## config.mk

```make
export PLATFORM = ihp-sg13g2
export DESIGN_NAME = seq_alu
export DESIGN_NICKNAME = d
export VERILOG_FILES = /design/src/rtl/seq_alu.sv
export SDC_FILE = /design/constraint.sdc
export NUM_CORES = 1
export LEC_CHECK = 0
export ABC_AREA = 1
export BUFFER_PORTS_ARGS = -buffer_cell sg13g2_buf_1
export CAP_MARGIN = 20
export CORE_MARGIN = 22
export CORE_UTILIZATION = 44
export DETAILED_ROUTE_END_ITERATION = 10
export PLACE_DENSITY = 0.62
export RECOVER_POWER = 50
export REMOVE_ABC_BUFFERS = 1
export SETUP_SLACK_MARGIN = 0.4
export SKIP_LAST_GASP = 1
export SLEW_MARGIN = 20
export SYNTH_ARGS = -nofsm -noshare
export SYNTH_HDL_FRONTEND = slang
export SYNTH_SLANG_ARGS = --single-unit
```

## constraint.sdc

```tcl
create_clock -name clk -period 3.8 [get_ports clk]
set_input_delay 0.38 -clock clk [delete_from_list [all_inputs] [get_ports clk]]
set_output_delay 0.38 -clock clk [all_outputs]
set_load 0.005 [all_outputs]
```

## src/rtl/seq_alu.sv

```systemverilog
// seq_alu: multi-cycle ALU with a start/busy/done handshake. ADD/SUB/AND/ORR finish in one cycle; MUL/UMULL/SMULL/UDIV iterate.
// Define SEQ_ALU_EARLY_TERM_EN to let multiplies exit as soon as the remaining multiplier bits are zero.
module seq_alu #(
  parameter int WIDTH = 32
) (
  input  logic             clk,
  input  logic             reset,
  input  logic             start,
  input  logic [2:0]       ALUControl,
  input  logic [WIDTH-1:0] A,
  input  logic [WIDTH-1:0] B,
  output logic             busy,
  output logic             done,
  output logic [WIDTH-1:0] Result,
  output logic [WIDTH-1:0] ResultExtra,
  output logic [3:0]       ALUFlags
);

  localparam int CW = (WIDTH > 1) ? $clog2(WIDTH) : 1;
  localparam logic [CW-1:0] CNT_INIT = CW'(WIDTH - 1);

  typedef enum logic [1:0] {IDLE, MUL, DIV, FIN} state_t;

  state_t             state_q, state_d;
  logic [2:0]         op_q, op_d;
  logic [WIDTH-1:0]   a_q, a_d;
  logic [WIDTH-1:0]   b_q, b_d;
  logic               neg_q, neg_d;
  logic [2*WIDTH-1:0] acc_q, acc_d;
  logic [CW-1:0]      cnt_q, cnt_d;
  logic [WIDTH-1:0]   result_q, result_d;
  logic [WIDTH-1:0]   extra_q, extra_d;
  logic [3:0]         flags_q, flags_d;
  logic               done_q, done_d;

  logic [WIDTH:0]     mulSum;
  logic [2*WIDTH-1:0] mulNext;
  logic               mulLast;
  logic [WIDTH:0]     divShift;
  logic               divGe;
  logic [2*WIDTH-1:0] divNext;
  logic [2*WIDTH-1:0] prodAligned;
  logic [WIDTH:0]     addSum;
  logic [WIDTH:0]     subSum;
  logic [WIDTH-1:0]   finResult;
  logic [WIDTH-1:0]   finExtra;
  logic               finC, finV, finN, finZ, longOp;

  // One shift-add multiply step and one restoring-divide step, both working on acc_q.
  always_comb begin
    mulSum   = {1'b0, acc_q[2*WIDTH-1:WIDTH]} + (b_q[0] ? {1'b0, a_q} : '0);
    mulNext  = {mulSum, acc_q[WIDTH-1:1]};
    divShift = {acc_q[2*WIDTH-1:WIDTH], acc_q[WIDTH-1]};
    divGe    = (divShift >= {1'b0, b_q});
    divNext  = {(divGe ? (divShift[WIDTH-1:0] - b_q) : divShift[WIDTH-1:0]),
                acc_q[WIDTH-2:0], divGe};
`ifdef SEQ_ALU_EARLY_TERM_EN
    mulLast = (cnt_q == '0) || (b_q[WIDTH-1:1] == '0);
    // An early exit leaves cnt_q shifts outstanding; a negated product needs sign fill.
    if (neg_q) prodAligned = $unsigned($signed(acc_q) >>> cnt_q);
    else       prodAligned = acc_q >> cnt_q;
`else
    mulLast     = (cnt_q == '0);
    prodAligned = acc_q;
`endif
  end

  always_comb begin
    addSum    = {1'b0, a_q} + {1'b0, b_q};
    subSum    = {1'b0, a_q} + {1'b0, ~b_q} + (WIDTH+1)'(1);
    finResult = '0;
    finExtra  = '0;
    finC      = 1'b0;
    finV      = 1'b0;
    longOp    = 1'b0;
    case (op_q)
      3'b000: begin
        finResult = addSum[WIDTH-1:0];
        finC      = addSum[WIDTH];
        finV      = (a_q[WIDTH-1] == b_q[WIDTH-1]) && (addSum[WIDTH-1] != a_q[WIDTH-1]);
      end
      3'b001: begin
        finResult = subSum[WIDTH-1:0];
        finC      = subSum[WIDTH];
        finV      = (a_q[WIDTH-1] != b_q[WIDTH-1]) && (subSum[WIDTH-1] != a_q[WIDTH-1]);
      end
      3'b010: finResult = a_q & b_q;
      3'b011: finResult = a_q | b_q;
      3'b100: finResult = prodAligned[WIDTH-1:0];
      3'b101, 3'b110: begin
        {finExtra, finResult} = prodAligned;
        longOp                = 1'b1;
      end
      default: begin
        finResult = acc_q[WIDTH-1:0];
        finExtra  = acc_q[2*WIDTH-1:WIDTH];
        finV      = (b_q == '0);
      end
    endcase
    finN = longOp ? finExtra[WIDTH-1] : finResult[WIDTH-1];
    finZ = longOp ? (prodAligned == '0) : (finResult == '0);
  end

  always_comb begin
    state_d  = state_q;
    op_d     = op_q;
    a_d      = a_q;
    b_d      = b_q;
    neg_d    = neg_q;
    acc_d    = acc_q;
    cnt_d    = cnt_q;
    result_d = result_q;
    extra_d  = extra_q;
    flags_d  = flags_q;
    done_d   = 1'b0;
    case (state_q)
      IDLE: begin
        if (start) begin
          op_d  = ALUControl;
          a_d   = A;
          b_d   = B;
          neg_d = 1'b0;
          acc_d = '0;
          cnt_d = CNT_INIT;
          case (ALUControl)
            3'b100, 3'b101: state_d = MUL;
            3'b110: begin
              state_d = MUL;
              neg_d   = A[WIDTH-1] ^ B[WIDTH-1];
              a_d     = A[WIDTH-1] ? -A : A;
              b_d     = B[WIDTH-1] ? -B : B;
            end
            3'b111: begin
              state_d = DIV;
              acc_d   = {{WIDTH{1'b0}}, A};
            end
            default: state_d = FIN;
          endcase
        end
      end
      MUL: begin
        b_d = b_q >> 1;
        if (mulLast) begin
          state_d = FIN;
          acc_d   = neg_q ? -mulNext : mulNext;
        end else begin
          acc_d = mulNext;
          cnt_d = cnt_q - CW'(1);
        end
      end
      DIV: begin
        acc_d = divNext;
        if (cnt_q == '0) state_d = FIN;
        else             cnt_d   = cnt_q - CW'(1);
      end
      FIN: begin
        state_d  = IDLE;
        done_d   = 1'b1;
        result_d = finResult;
        extra_d  = finExtra;
        flags_d  = {finN, finZ, finC, finV};
      end
      default: state_d = IDLE;
    endcase
  end

  always_ff @(posedge clk or negedge reset) begin
    if (!reset) begin
      state_q  <= IDLE;
      op_q     <= '0;
      a_q      <= '0;
      b_q      <= '0;
      neg_q    <= 1'b0;
      acc_q    <= '0;
      cnt_q    <= '0;
      result_q <= '0;
      extra_q  <= '0;
      flags_q  <= '0;
      done_q   <= 1'b0;
    end else begin
      state_q  <= state_d;
      op_q     <= op_d;
      a_q      <= a_d;
      b_q      <= b_d;
      neg_q    <= neg_d;
      acc_q    <= acc_d;
      cnt_q    <= cnt_d;
      result_q <= result_d;
      extra_q  <= extra_d;
      flags_q  <= flags_d;
      done_q   <= done_d;
    end
  end

  assign busy        = (state_q != IDLE);
  assign done        = done_q;
  assign Result      = result_q;
  assign ResultExtra = extra_q;
  assign ALUFlags    = flags_q;

endmodule

```

# After elaboration in Yosys (flattened, before gate mapping)
# Cells that the tools add are included.
# Widths: inputs -> output; s select.
# op_classes
add_sub_neg	9
mul	0
n_div	0
n_lt_le_gt_ge	1
eq_ne	20
n_shift	0
mux	29
bitwise_logic	4
n_reduce_logical	21
# ops
cell	count
$mux 32	9
$mux 64	3
$pmux 64 s3	1
$pmux 32 s4	1
$add 32x32->33	3
$logic_not 32->1	2
$logic_not 64->1	1
$neg 32->32	2
$neg 64->64	1
$pmux 32 s2	1
$add 33x1->33 const B	1
$ge 33x32->1	1
$and 32x32->32	1
$not 32->32	1
$or 32x32->32	1
$sub 32x32->32	1
$eq 3x3->1 const B	7
$mux 5	2
$pmux 5 s2	1
$reduce_or 5->1	2
$reduce_and 2->1	4
$eq 3x2->1 const B	2
$pmux 2 s3	1
$logic_not 5->1	1
22 further kinds	34
# word_totals
register_bits	208
latchBits	0
ram_bits	0
romBits	0
output_inout_bits	70
word_cells	95
n_memories	0

# Logic depth before layout (Yosys ltp)
# Gate-level depths: netlist (run 1).
# logic_depth
ltp_word	6
depth_mapped	42
mapped_depth_nobuf	42

# Worst setup path after synthesis (run 1)
# OpenSTA, ideal clock, no wires.
# synth_timing
path_type	register to register
from	register acc_q[2]
to	register acc_q[61]
arrival_time_ns	3.401
path_slack_ns	0.271
path_stages_with_launch	38
path_buffers	3
period_less_slack_ns	3.529
path_cell_list	dfrbpq_1 -> buf_8 -> nor2_2 -> nand3_1 -> nor2_2 -> nand2_2 -> nor2_2 -> nand2_2 -> nor2_2 -> nand2_2 -> nor2_2 -> nand2_2 -> nor3_2 -> nand2_2 -> nor3_2 -> nand4_1 -> nor2_2 -> nand2_2 -> [2 not listed] -> nor3_2 -> nand3_1 -> buf_4 -> nor3_2 -> inv_2 -> nor2_2 -> nand3_1 -> buf_4 -> nor2_2 -> nand2_2 -> nor2_2 -> nand2_2 -> nor2_2 -> nand2_2 -> o21ai_1 -> a21oi_1 -> o21ai_1 -> nand3_1
# synth_between
elab_chain_len	4
# synth_lines
element	line_no	source
start: declaration	29	logic [2*WIDTH-1:0] acc_q, acc_d;
start signal: assignment	174	acc_q <= '0;
start signal: assignment	186	acc_q <= acc_d;
$neg 64->64	145	acc_d = neg_q ? -mulNext : mulNext;
$mux 64	145	
$mux 64	143	if (mulLast) begin
$pmux 64 s3	116	case (state_q)
# Every way passes these cells.
# A chain may end at the register's enable or synchronous reset.

# Worst setup path in the final report (run 1)
# layout_timing
from	register acc_q[1]
to	register acc_q[7]
# The elaborated chain is that of the path after synthesis.

==> results of run 1 <==
path summary, 6_finish.rpt:
kind,endpoint,from,slack (ns),cells past startpoint
min in group asynchronous,b_q[4]$_DFFE_PN0P_,reset,0.59,2
worst max register to register,acc_q[7]$_DFFE_PN0P_,acc_q[1]$_DFFE_PN0P_,-0.65,56
worst max-delay path,acc_q[7]$_DFFE_PN0P_,acc_q[1]$_DFFE_PN0P_,-0.65,56
worst min register to register,cnt_q[4]$_DFFE_PN0P_,cnt_q[4]$_DFFE_PN0P_,0.29,2
worst min-delay path,a_q[0]$_DFFE_PN0P_,A[0],0.25,3
max in group asynchronous,acc_q[19]$_DFFE_PN0P_,reset,2.42,5
cell usage after synthesis, types with 3 or more instances:
master    count  area (sq um)
xnor2_1     121          1760
o21ai_1     259          2350
nor2b_1      40           363
dfrbpq_1    208         10200
or2_1         4          36.3
a21o_1       45           572
nand3_1     189          1710
nand3b_1     40           508
a221oi_1     52           755
nor3_1       88           798
and3_1        3          38.1
mux2_1       16           290
nand4_1      19           207
xor2_1       28           406
inv_1       289          1570
and2_1       10          90.7
nand2_2       9          98.0
nor2_1      302          2190
nand2b_1     67           608
nand2_1     440          3190
nor2_2       12           131
nor3_2        4          65.3
buf_1       230          1670
a21oi_1     249          2260
nor4_1       12           131
a22oi_1      63           683
critical path: cells and delay by family, from the launching register on:
kind	cells	cell delay (ns)
compound gates	1	0.11
flops	1	0.18
buf+inv	48	3.43
simple gates	7	0.62
registers in the layout, summed over array words and instances, names as in the netlist:
signal	cells
a_q	32
Result	32
neg_q	1
state_q	2
done	1
b_q	32
op_q	3
ResultExtra	32
acc_q	64
cnt_q	5
ALUFlags	4
metrics by stage:
stage | area [sq um] | TNS [ns] | total power, W
finish | 39300 | -1.47 | 0.0176
CTS | 37800 | 0 | 0.0163
floorplan | 31000 | 0 | 0.0106
detailed placement | 34100 | -0.0219 | 0.0134
global route | 39300 | -4.17 | 0.0187
global placement | 34100 | 0 | 0.0133
cells by family (layout without fill, tap and decap cells):
kind of cell           count (synthesis)  after routing  share of synthesized area [%]
AO/OA/AOI/OAI                        668            668                           20.2
buffers and inverters                527           1115                           10.2
multiplexers                          16             16                          0.885
AND/OR/NAND/NOR                     1239           1239                           31.0
flip-flops                           208            208                           31.1
XOR/XNOR                             149            149                           6.60
layer usage:
layer / GRT usage, % / vias to the layer above / share of wire (%)
Metal4: 1.40 / 19 / 9.2
Metal2: 29.6 / 10200 / 47
Metal5: 0.0337 / - / 0.23
Metal3: 19.6 / 1227 / 44
Metal1: - / 10600 / -
power by group through the flow:
stage / sequential (W) / combinational [W] / clock [W]
floorplan: 0.00494 / 0.00567 / 0
CTS: 0.00513 / 0.00926 / 0.00188
finish: 0.00515 / 0.0106 / 0.00188
detailed placement: 0.00515 / 0.00829 / 0
global route: 0.00524 / 0.0115 / 0.00196
global placement: 0.00513 / 0.00817 / 0
what timing repair did:
| item | 4_1_cts | 5_1_grt |
|---|---|---|
| endpoints found under the hold margin | 0 | 0 |
| pin swaps | 25 | 70 |
| endpoints found under the setup margin | 41 | 57 |
| gates resized for setup | 41 | 200 |
| setup buffers | 287 | 95 |
layout make-up:
cell class / instances / area, sq um / share of cell area [%]
multi-input cells: 2072 / 19900 / 50.8
flip-flops and latches: 208 / 10200 / 26.0
repair buffers: 791 / 6130 / 15.6
inverters: 291 / 1590 / 4.06
clock buffers: 33 / 1390 / 3.54
==> impl_metrics.env, run 1 <==
export IMPL_ant_nets=0
export IMPL_die_y_um=317
export IMPL_seqPwrFrac_pct=29.3
export IMPL_path_class="reg -> reg"
export IMPL_grt_overflow_total=0
export IMPL_outcome="finished with violations"
export IMPL_crit_path_start_kind="flop"
export IMPL_nWellTaps=0
export IMPL_grt_max_degree=9
export IMPL_nets=3465
export IMPL_swShare_pct=44.3
export IMPL_violations="setup timing"
export IMPL_comb_power_share_pct=60.0
export IMPL_p_int_w=0.00978
export IMPL_antenna_found_initial=0
export IMPL_drv_fanout=0
export IMPL_nFillCells=4454
export IMPL_ys_flop_type="dfrbpq_1"
export IMPL_finalHoldViolations=0
export IMPL_post_drt_via_cell_ratio=6.48
export IMPL_syn_to_final_growth_pct=19.7
export IMPL_stdcell_count=3395
export IMPL_dr_wl_metal4_mm=9.18
export IMPL_rows=72
export IMPL_leakage_nw=2360
export IMPL_arrival_ns=4.65
export IMPL_path_max_fanout=2
export IMPL_drc_errors=0
export IMPL_setup_viol=5
export IMPL_ys_seq_area_share_pct=31.1
export IMPL_slew_viol_final=0
export IMPL_yosysUniqueCellTypes=30
export IMPL_synth_seq_cells=208
export IMPL_worst_slack_ns=-0.654
export IMPL_final_period_utilization_pct=117
export IMPL_cts_sinks=208
export IMPL_numCtsBuffers=31
export IMPL_dr_total_vias=22000
export IMPL_whs_ns=0.250
export IMPL_rsz0062_at_grt="yes"
export IMPL_cp_required_ns=4.00
export IMPL_p_per_area_nw_per_um2=448
export IMPL_irDropWorstVdd_v=0.0104
export IMPL_cts_path_max_buffers=3
export IMPL_place_detailed_hpwl_mm=75.2
export IMPL_placed_cells=2980
export IMPL_max_freq_mhz=225
export IMPL_grt_pass1_wl_mm=147
export IMPL_crit_top_cell="buf_1"
export IMPL_drive_above_1_share_pct=9.07
export IMPL_initial_core_util_pct=44.2
export IMPL_end_kind="flop"
export IMPL_port_buffers=139
export IMPL_clk_pin_slew_ns=0.03
export IMPL_cts_root_buf="buf_8"
export IMPL_maxCapViolCount=0
export IMPL_synth_cells=2807
export IMPL_finalWirelength_mm=100
export IMPL_cts_tree="done"
export IMPL_metal3_length_mm=44.0
export IMPL_wl_per_cell_um=29.5
export IMPL_die_x_um=317
export IMPL_power_switching_w=0.00779
export IMPL_p_clk_share_pct=10.7
export IMPL_grt_pass1_vias=20600
export IMPL_drt_metal2_wl_mm=46.9
export IMPL_cts_hold_buf=0
export IMPL_fin_worst_skew_ns=0.0113
export IMPL_io_pins=140
export IMPL_min_period_ns=4.45
export IMPL_worst_path_max_delay_cell="dfrbpq_2"
export IMPL_dieArea_sq_um=100000
export IMPL_drtIter0Drc=1542
export IMPL_htreeDepth=2
export IMPL_place_congestion=0.516
export IMPL_tightest_slew_ns=0.538
export IMPL_n_antenna_cell=0
export IMPL_synth_warning_count=1
export IMPL_min_path_type="in -> reg"
export IMPL_netlist_area_sq_um=32800
export IMPL_grt_use_total_pct=12.4
export IMPL_avgSynthCellArea_sq_um=11.7
export IMPL_slew_headroom_pct=78.5
export IMPL_dr_pass1_iters=5
export IMPL_core_region_area_sq_um=74200
export IMPL_slowest_delay_ns=0.18
export IMPL_fin_util_pct=52.9
export IMPL_place_ws_ns=-0.0219
export IMPL_layout_commonest_cell="buf_1"
export IMPL_final_cell_mix="buf_1 (722), nand2_1 (332), inv_1 (285), nor2_1 (275), o21ai_1 (259)"
export IMPL_insertion_delay_ns=0.33
(Power assumes the default switching activity.)
==> run 2: changes to the inputs <==
--- a/config.mk
+++ b/config.mk
@@ -6,12 +6,13 @@
 export NUM_CORES = 1
 export LEC_CHECK = 0
 export ABC_AREA = 1
-export BUFFER_PORTS_ARGS = -buffer_cell sg13g2_buf_1
 export CAP_MARGIN = 20
+export CORE_ASPECT_RATIO = 1.2
 export CORE_MARGIN = 22
 export CORE_UTILIZATION = 44
 export DETAILED_ROUTE_END_ITERATION = 10
-export PLACE_DENSITY = 0.62
+export DONT_BUFFER_PORTS = 1
+export PLACE_DENSITY = 0.57
 export RECOVER_POWER = 50
 export REMOVE_ABC_BUFFERS = 1
 export SETUP_SLACK_MARGIN = 0.4
==> constraint.sdc (replaced) <==
create_clock -name clk -period 5.2 [get_ports clk]
set_input_delay 0.52 -clock clk [delete_from_list [all_inputs] [get_ports clk]]
set_output_delay 0.52 -clock clk [all_outputs]
set_load 0.005 [all_outputs]
==> run 2 against run 1 <==
Effect of this change: the flow now finishes without violations; cell count is 19% lower; via count shrank 13%; sequential share of layout area rose by 4.3 points; count of clock-buffer cells in the layout unchanged; register-to-register slack better by 1.6 ns; core utilization decreased by 7.0 points.
==> impl_metrics.env, run 2 (synthesis results as in run 1) <==
export IMPL_outcome="finished clean"
export IMPL_grt_pass1_wl_mm=136
export IMPL_min_period_ns=4.26
export IMPL_placed_cells=2727
export IMPL_final_period_utilization_pct=82.0
export IMPL_end_kind="flop"
export IMPL_cts_root_buf="buf_16"
export IMPL_multi_input_area_sq_um=19200
export IMPL_largest_reg_flops=64
export IMPL_path_max_fanout=6
export IMPL_crit_top_cell="nor2_2"
export IMPL_grt_pass1_vias=18100
export IMPL_slowest_delay_ns=0.25
export IMPL_cts_path_max_buffers=3
export IMPL_arrival_ns=4.39
export IMPL_stdcell_count=2760
export IMPL_fin_worst_skew_ns=0.00641
export IMPL_cts_sinks=208
export IMPL_nWellTaps=0
export IMPL_rows=78
export IMPL_maxCapViolCount=0
export IMPL_slew_headroom_pct=71.6
export IMPL_clk_pin_slew_ns=0.03
export IMPL_drv_fanout=0
export IMPL_max_freq_mhz=235
export IMPL_crit_path_start_kind="flop"
export IMPL_wl_per_cell_um=33.5
export IMPL_regMostFlops="acc_q"
export IMPL_drt_metal2_wl_mm=45.7
export IMPL_post_drt_via_cell_ratio=6.96
export IMPL_antenna_found_initial=0
export IMPL_dr_total_vias=19200
export IMPL_finalHoldViolations=0
export IMPL_worst_path_max_delay_cell="nand3_1"
export IMPL_core_region_area_sq_um=73300
export IMPL_drtIter0Drc=1302
export IMPL_cp_required_ns=5.33
export IMPL_place_detailed_hpwl_mm=74.4
export IMPL_slew_viol_final=0
export IMPL_nets=2830
export IMPL_die_x_um=293
export IMPL_numCtsBuffers=31
export IMPL_metal3_length_mm=40.4
export IMPL_path_class="reg -> reg"
export IMPL_die_y_um=343
export IMPL_reg2reg_slack_ns=0.94
export IMPL_min_path_type="reg -> reg"
export IMPL_final_seq_area_sq_um=10200
export IMPL_n_antenna_cell=0
export IMPL_nFillCells=4624
export IMPL_finalWirelength_mm=92.4
export IMPL_syn_to_final_growth_pct=2.65
export IMPL_insertion_delay_ns=0.26
export IMPL_tightest_slew_ns=0.713
export IMPL_setup_viol=0
export IMPL_io_pins=140
export IMPL_cts_hold_buf=0
export IMPL_grt_use_total_pct=11.8
export IMPL_layout_commonest_cell="nand2_1"
export IMPL_dr_wl_metal4_mm=6.26
export IMPL_drc_errors=0
export IMPL_cts_tree="done"
export IMPL_tns_ns=0
export IMPL_fin_util_pct=45.9
export IMPL_cts_setup_buffers=0
export IMPL_ant_nets=0
export IMPL_port_buffers=0
export IMPL_grt_overflow_total=0
export IMPL_rsz0062_at_grt="no"
export IMPL_ctsResizeCount=0
export IMPL_dr_pass1_iters=5
export IMPL_place_congestion=0.506
export IMPL_grt_max_degree=209
export IMPL_drive_above_1_share_pct=2.21
export IMPL_final_cell_mix="nand2_1 (440), nor2_1 (302), inv_1 (289), o21ai_1 (259), a21oi_1 (249)"
export IMPL_top_layer_used="Metal5"
export IMPL_htreeDepth=2
export IMPL_rr_worst_depth=34
export IMPL_hold_depth=2
export IMPL_initial_core_util_pct=44.7
export IMPL_dieArea_sq_um=101000
-- run 2: cell type report --
type / count / area share [%]
Timing Repair Buffer: 156 / 3.37
Inverter: 291 / 4.72
Clock buffer: 33 / 4.45
Sequential cell: 208 / 30.3
Multi-Input combinational cell: 2072 / 57.2
-- run 2: path summary, 6_finish.rpt --
check | start | to
min in group asynchronous | reset | a_q[5]$_DFFE_PN0P_
hold / removal | cnt_q[4]$_DFFE_PN0P_ | cnt_q[4]$_DFFE_PN0P_
setup reg to reg | acc_q[1]$_DFFE_PN0P_ | acc_q[61]$_DFFE_PN0P_
setup / recovery | acc_q[1]$_DFFE_PN0P_ | acc_q[61]$_DFFE_PN0P_
hold reg to reg | cnt_q[4]$_DFFE_PN0P_ | cnt_q[4]$_DFFE_PN0P_
max in group asynchronous | reset | acc_q[21]$_DFFE_PN0P_
-- run 2: worst max-delay path, delay by kind of cell, from the launching register on --
family	cells	cell delay [ns]
flops	1	0.22
simple gates	30	3.53
compound gates	3	0.32
buf+inv	1	0.06
-- run 2: per-stage QoR --
stage                     area [sq um]  setup WS (ns)  hold slack (ns)
after floorplan                  31000           1.59            0.269
after global placement           32200           1.02            0.284
after detailed placement         32200          0.913            0.296
after CTS                        33700           1.00            0.299
after global routing             33700          0.506            0.316
final                            33700          0.938            0.301
-- run 2: per-layer routing --
| layer | vias to the layer above | track usage (%) |
|---|---|---|
| Metal5 | - | 0 |
| Metal4 | 15 | 0.655 |
| Metal3 | 781 | 18.5 |
| Metal2 | 9062 | 29.3 |
| Metal1 | 9354 | - |
Power of run 2 is not shown: default switching activity piles up to over one toggle a cycle in this logic, so the estimate is an artifact.
==> run 3: changes to the inputs <==
==> constraint.sdc (replaced) <==
create_clock -name clk -period 4.35 [get_ports clk]
set_input_delay 0.435 -clock clk [delete_from_list [all_inputs] [get_ports clk]]
set_output_delay 0.435 -clock clk [all_outputs]
set_load 0.005 [all_outputs]
==> run 3 against run 2 <==
Effect of this change: cell count up 5.1%; fmax up 1.0%; global-route usage grew 0.14 points; count of clock-buffer cells in the layout unchanged; routed wire length grew 3.7%; flip-flop and latch count unchanged; critical path depth up 17; clock skew is 0.0041 ns higher; worst hold slack got worse by 0.022 ns; critical path type unchanged; largest cell class unchanged.
==> impl_metrics.env, run 3 (synthesis results as in run 1) <==
export IMPL_path_class="reg -> reg"
export IMPL_final_cell_mix="nand2_1 (402), nor2_1 (290), inv_1 (285), buf_1 (280), o21ai_1 (259)"
export IMPL_crit_path_start_kind="flop"
export IMPL_finalWirelength_mm=95.8
export IMPL_nets=2971
export IMPL_path_max_fanout=4
export IMPL_grt_pass1_vias=18400
export IMPL_largest_reg_flops=64
export IMPL_slowest_delay_ns=0.21
export IMPL_die_y_um=343
export IMPL_final_period_utilization_pct=97.0
export IMPL_worst_path_max_delay_cell="dfrbpq_1"
export IMPL_wl_per_cell_um=33.0
export IMPL_p_clk_share_pct=12.7
export IMPL_cts_root_buf="buf_16"
export IMPL_port_buffers=0
export IMPL_stdcell_count=2901
export IMPL_swShare_pct=44.6
export IMPL_dr_pass1_iters=5
export IMPL_worst_slack_ns=0.131
export IMPL_grt_use_total_pct=12.0
export IMPL_reg2reg_from="acc_q[4]$_DFFE_PN0P_"
export IMPL_seqPwrFrac_pct=33.7
export IMPL_place_congestion=0.501
export IMPL_arrival_ns=4.35
export IMPL_clk_pin_slew_ns=0.03
export IMPL_power_switching_w=0.00607
export IMPL_tightest_slew_ns=0.845
export IMPL_finalHoldViolations=0
export IMPL_fin_worst_skew_ns=0.0106
export IMPL_grt_overflow_total=0
export IMPL_post_drt_via_cell_ratio=6.81
export IMPL_htreeDepth=2
export IMPL_initial_core_util_pct=44.7
export IMPL_slew_headroom_pct=66.3
export IMPL_insertion_delay_ns=0.26
export IMPL_rsz0062_at_grt="yes"
export IMPL_min_path_type="in -> reg"
export IMPL_cts_tree="done"
export IMPL_min_period_ns=4.22
export IMPL_slew_viol_final=0
export IMPL_ant_nets=0
export IMPL_nFillCells=4571
export IMPL_crit_start="acc_q[4]$_DFFE_PN0P_"
export IMPL_core_region_area_sq_um=73300
export IMPL_place_detailed_hpwl_mm=75.0
export IMPL_reg2reg_slack_ns=0.13
export IMPL_crit_top_cell="buf_1"
export IMPL_grt_pass1_wl_mm=137
export IMPL_outcome="finished clean"
export IMPL_min_from="ALUControl[0]"
export IMPL_max_freq_mhz=237
export IMPL_irDropWorstVdd_v=0.0161
export IMPL_setup_viol=0
export IMPL_drc_errors=0
export IMPL_drv_fanout=0
export IMPL_p_int_w=0.00754
export IMPL_drtIter0Drc=1392
export IMPL_cp_required_ns=4.48
export IMPL_io_pins=140
export IMPL_hold_depth=2
export IMPL_antenna_found_initial=0
export IMPL_place_ws_ns=0.127
export IMPL_final_seq_area_sq_um=10200
export IMPL_grt_max_degree=209
export IMPL_dieArea_sq_um=101000
export IMPL_dr_total_vias=19700
export IMPL_p_per_area_nw_per_um2=388
export IMPL_maxCapViolCount=0
export IMPL_placed_cells=2733
export IMPL_cts_sinks=208
export IMPL_n_antenna_cell=0
export IMPL_tns_ns=0
export IMPL_layout_commonest_cell="nand2_1"
export IMPL_syn_to_final_growth_pct=6.94
export IMPL_nWellTaps=0
export IMPL_regMostFlops="acc_q"
export IMPL_cts_path_max_buffers=3
export IMPL_leakage_nw=2520
export IMPL_cts_hold_buf=0
export IMPL_die_x_um=293
export IMPL_rr_worst_depth=51
export IMPL_drive_above_1_share_pct=5.27
export IMPL_whs_ns=0.278
export IMPL_comb_power_share_pct=53.5
export IMPL_holdPathEnd="op_q[0]$_DFFE_PN0P_"
export IMPL_rows=78
export IMPL_end_kind="flop"
export IMPL_rr_endpoint="acc_q[9]$_DFFE_PN0P_"
export IMPL_numCtsBuffers=31
export IMPL_multi_input_area_sq_um=19500
## run 3: cell count changes in the layout (fill, tap and decap cells not counted), moves of 10 or more
cell	change
buf_1	+125
nand2_1	-38
nand2_2	+38
nor2_1	-12
nor2_2	+12
buf_2	+10
## run 3: final cells by class
| cell class | count | share of cell area (%) |
|---|---|---|
| Clock buffer | 33 | 4.27 |
| Multi-Input combinational cell | 2072 | 55.7 |
| Timing Repair Buffer | 297 | 6.41 |
| Inverter | 291 | 4.55 |
| Sequential cell | 208 | 29.1 |
## run 3: what timing repair did
| action | 4_1_cts | 5_1_grt |
|---|---|---|
| resized for setup | 1 | 89 |
| setup buffers | 44 | 91 |
| setup endpoints to repair | 6 | 52 |
| pin swaps | 11 | 36 |
## run 3: how the worst max path moves through the flow
stage | endpoint | slack (ns) | depth (start not counted)
after floorplan | acc_q[62]$_DFFE_PN0P_ | 0.74 | 37
after global placement | a_q[31]$_DFFE_PN0P_ | 0.18 | 26
after detailed placement | a_q[31]$_DFFE_PN0P_ | 0.13 | 26
after CTS | ALUFlags[2]$_DFFE_PN0P_ | 0.41 | 38
after global routing | acc_q[9]$_DFFE_PN0P_ | -0.17 | 51
final | acc_q[9]$_DFFE_PN0P_ | 0.13 | 51
## run 3: critical path: cells and delay by family (launching register included)
kind | cells | cell delay [ns]
AOI/OAI and AO/OA | 2 | 0.15
buffers and inverters | 42 | 3.08
DFF | 1 | 0.21
and+or+nand+nor | 7 | 0.66
## run 3: metal layers
| metal | vias to the layer above | wire length, um | track usage (%) |
|---|---|---|---|
| Metal1 | 9598 | - | - |
| Metal2 | 9308 | 48100 | 29.8 |
| Metal3 | 830 | 40800 | 18.5 |
| Metal4 | 6 | 6820 | 0.805 |
| Metal5 | - | 56 | 0 |
## run 3: power groups by stage
| stage | registers [W] | logic (W) | clock network (W) |
|---|---|---|---|
| 3_3_place_gp | 0.00460 | 0.00680 | 0 |
| 5_1_grt | 0.00469 | 0.00808 | 0.00181 |
| 4_1_cts | 0.00459 | 0.00692 | 0.00174 |
| 3_5_place_dp | 0.00461 | 0.00688 | 0 |
| 6_report | 0.00459 | 0.00729 | 0.00173 |
| 2_1_floorplan | 0.00431 | 0.00496 | 0 |
## run 3: stage by stage
stage               area [sq um]  power [W]  util, %
floorplan                  31000    0.00927        -
global placement           32200     0.0114     44.0
detailed placement         32200     0.0115     44.0
CTS                        34000     0.0132     46.4
global route               35100     0.0146     47.8
finish                     35100     0.0136     47.8
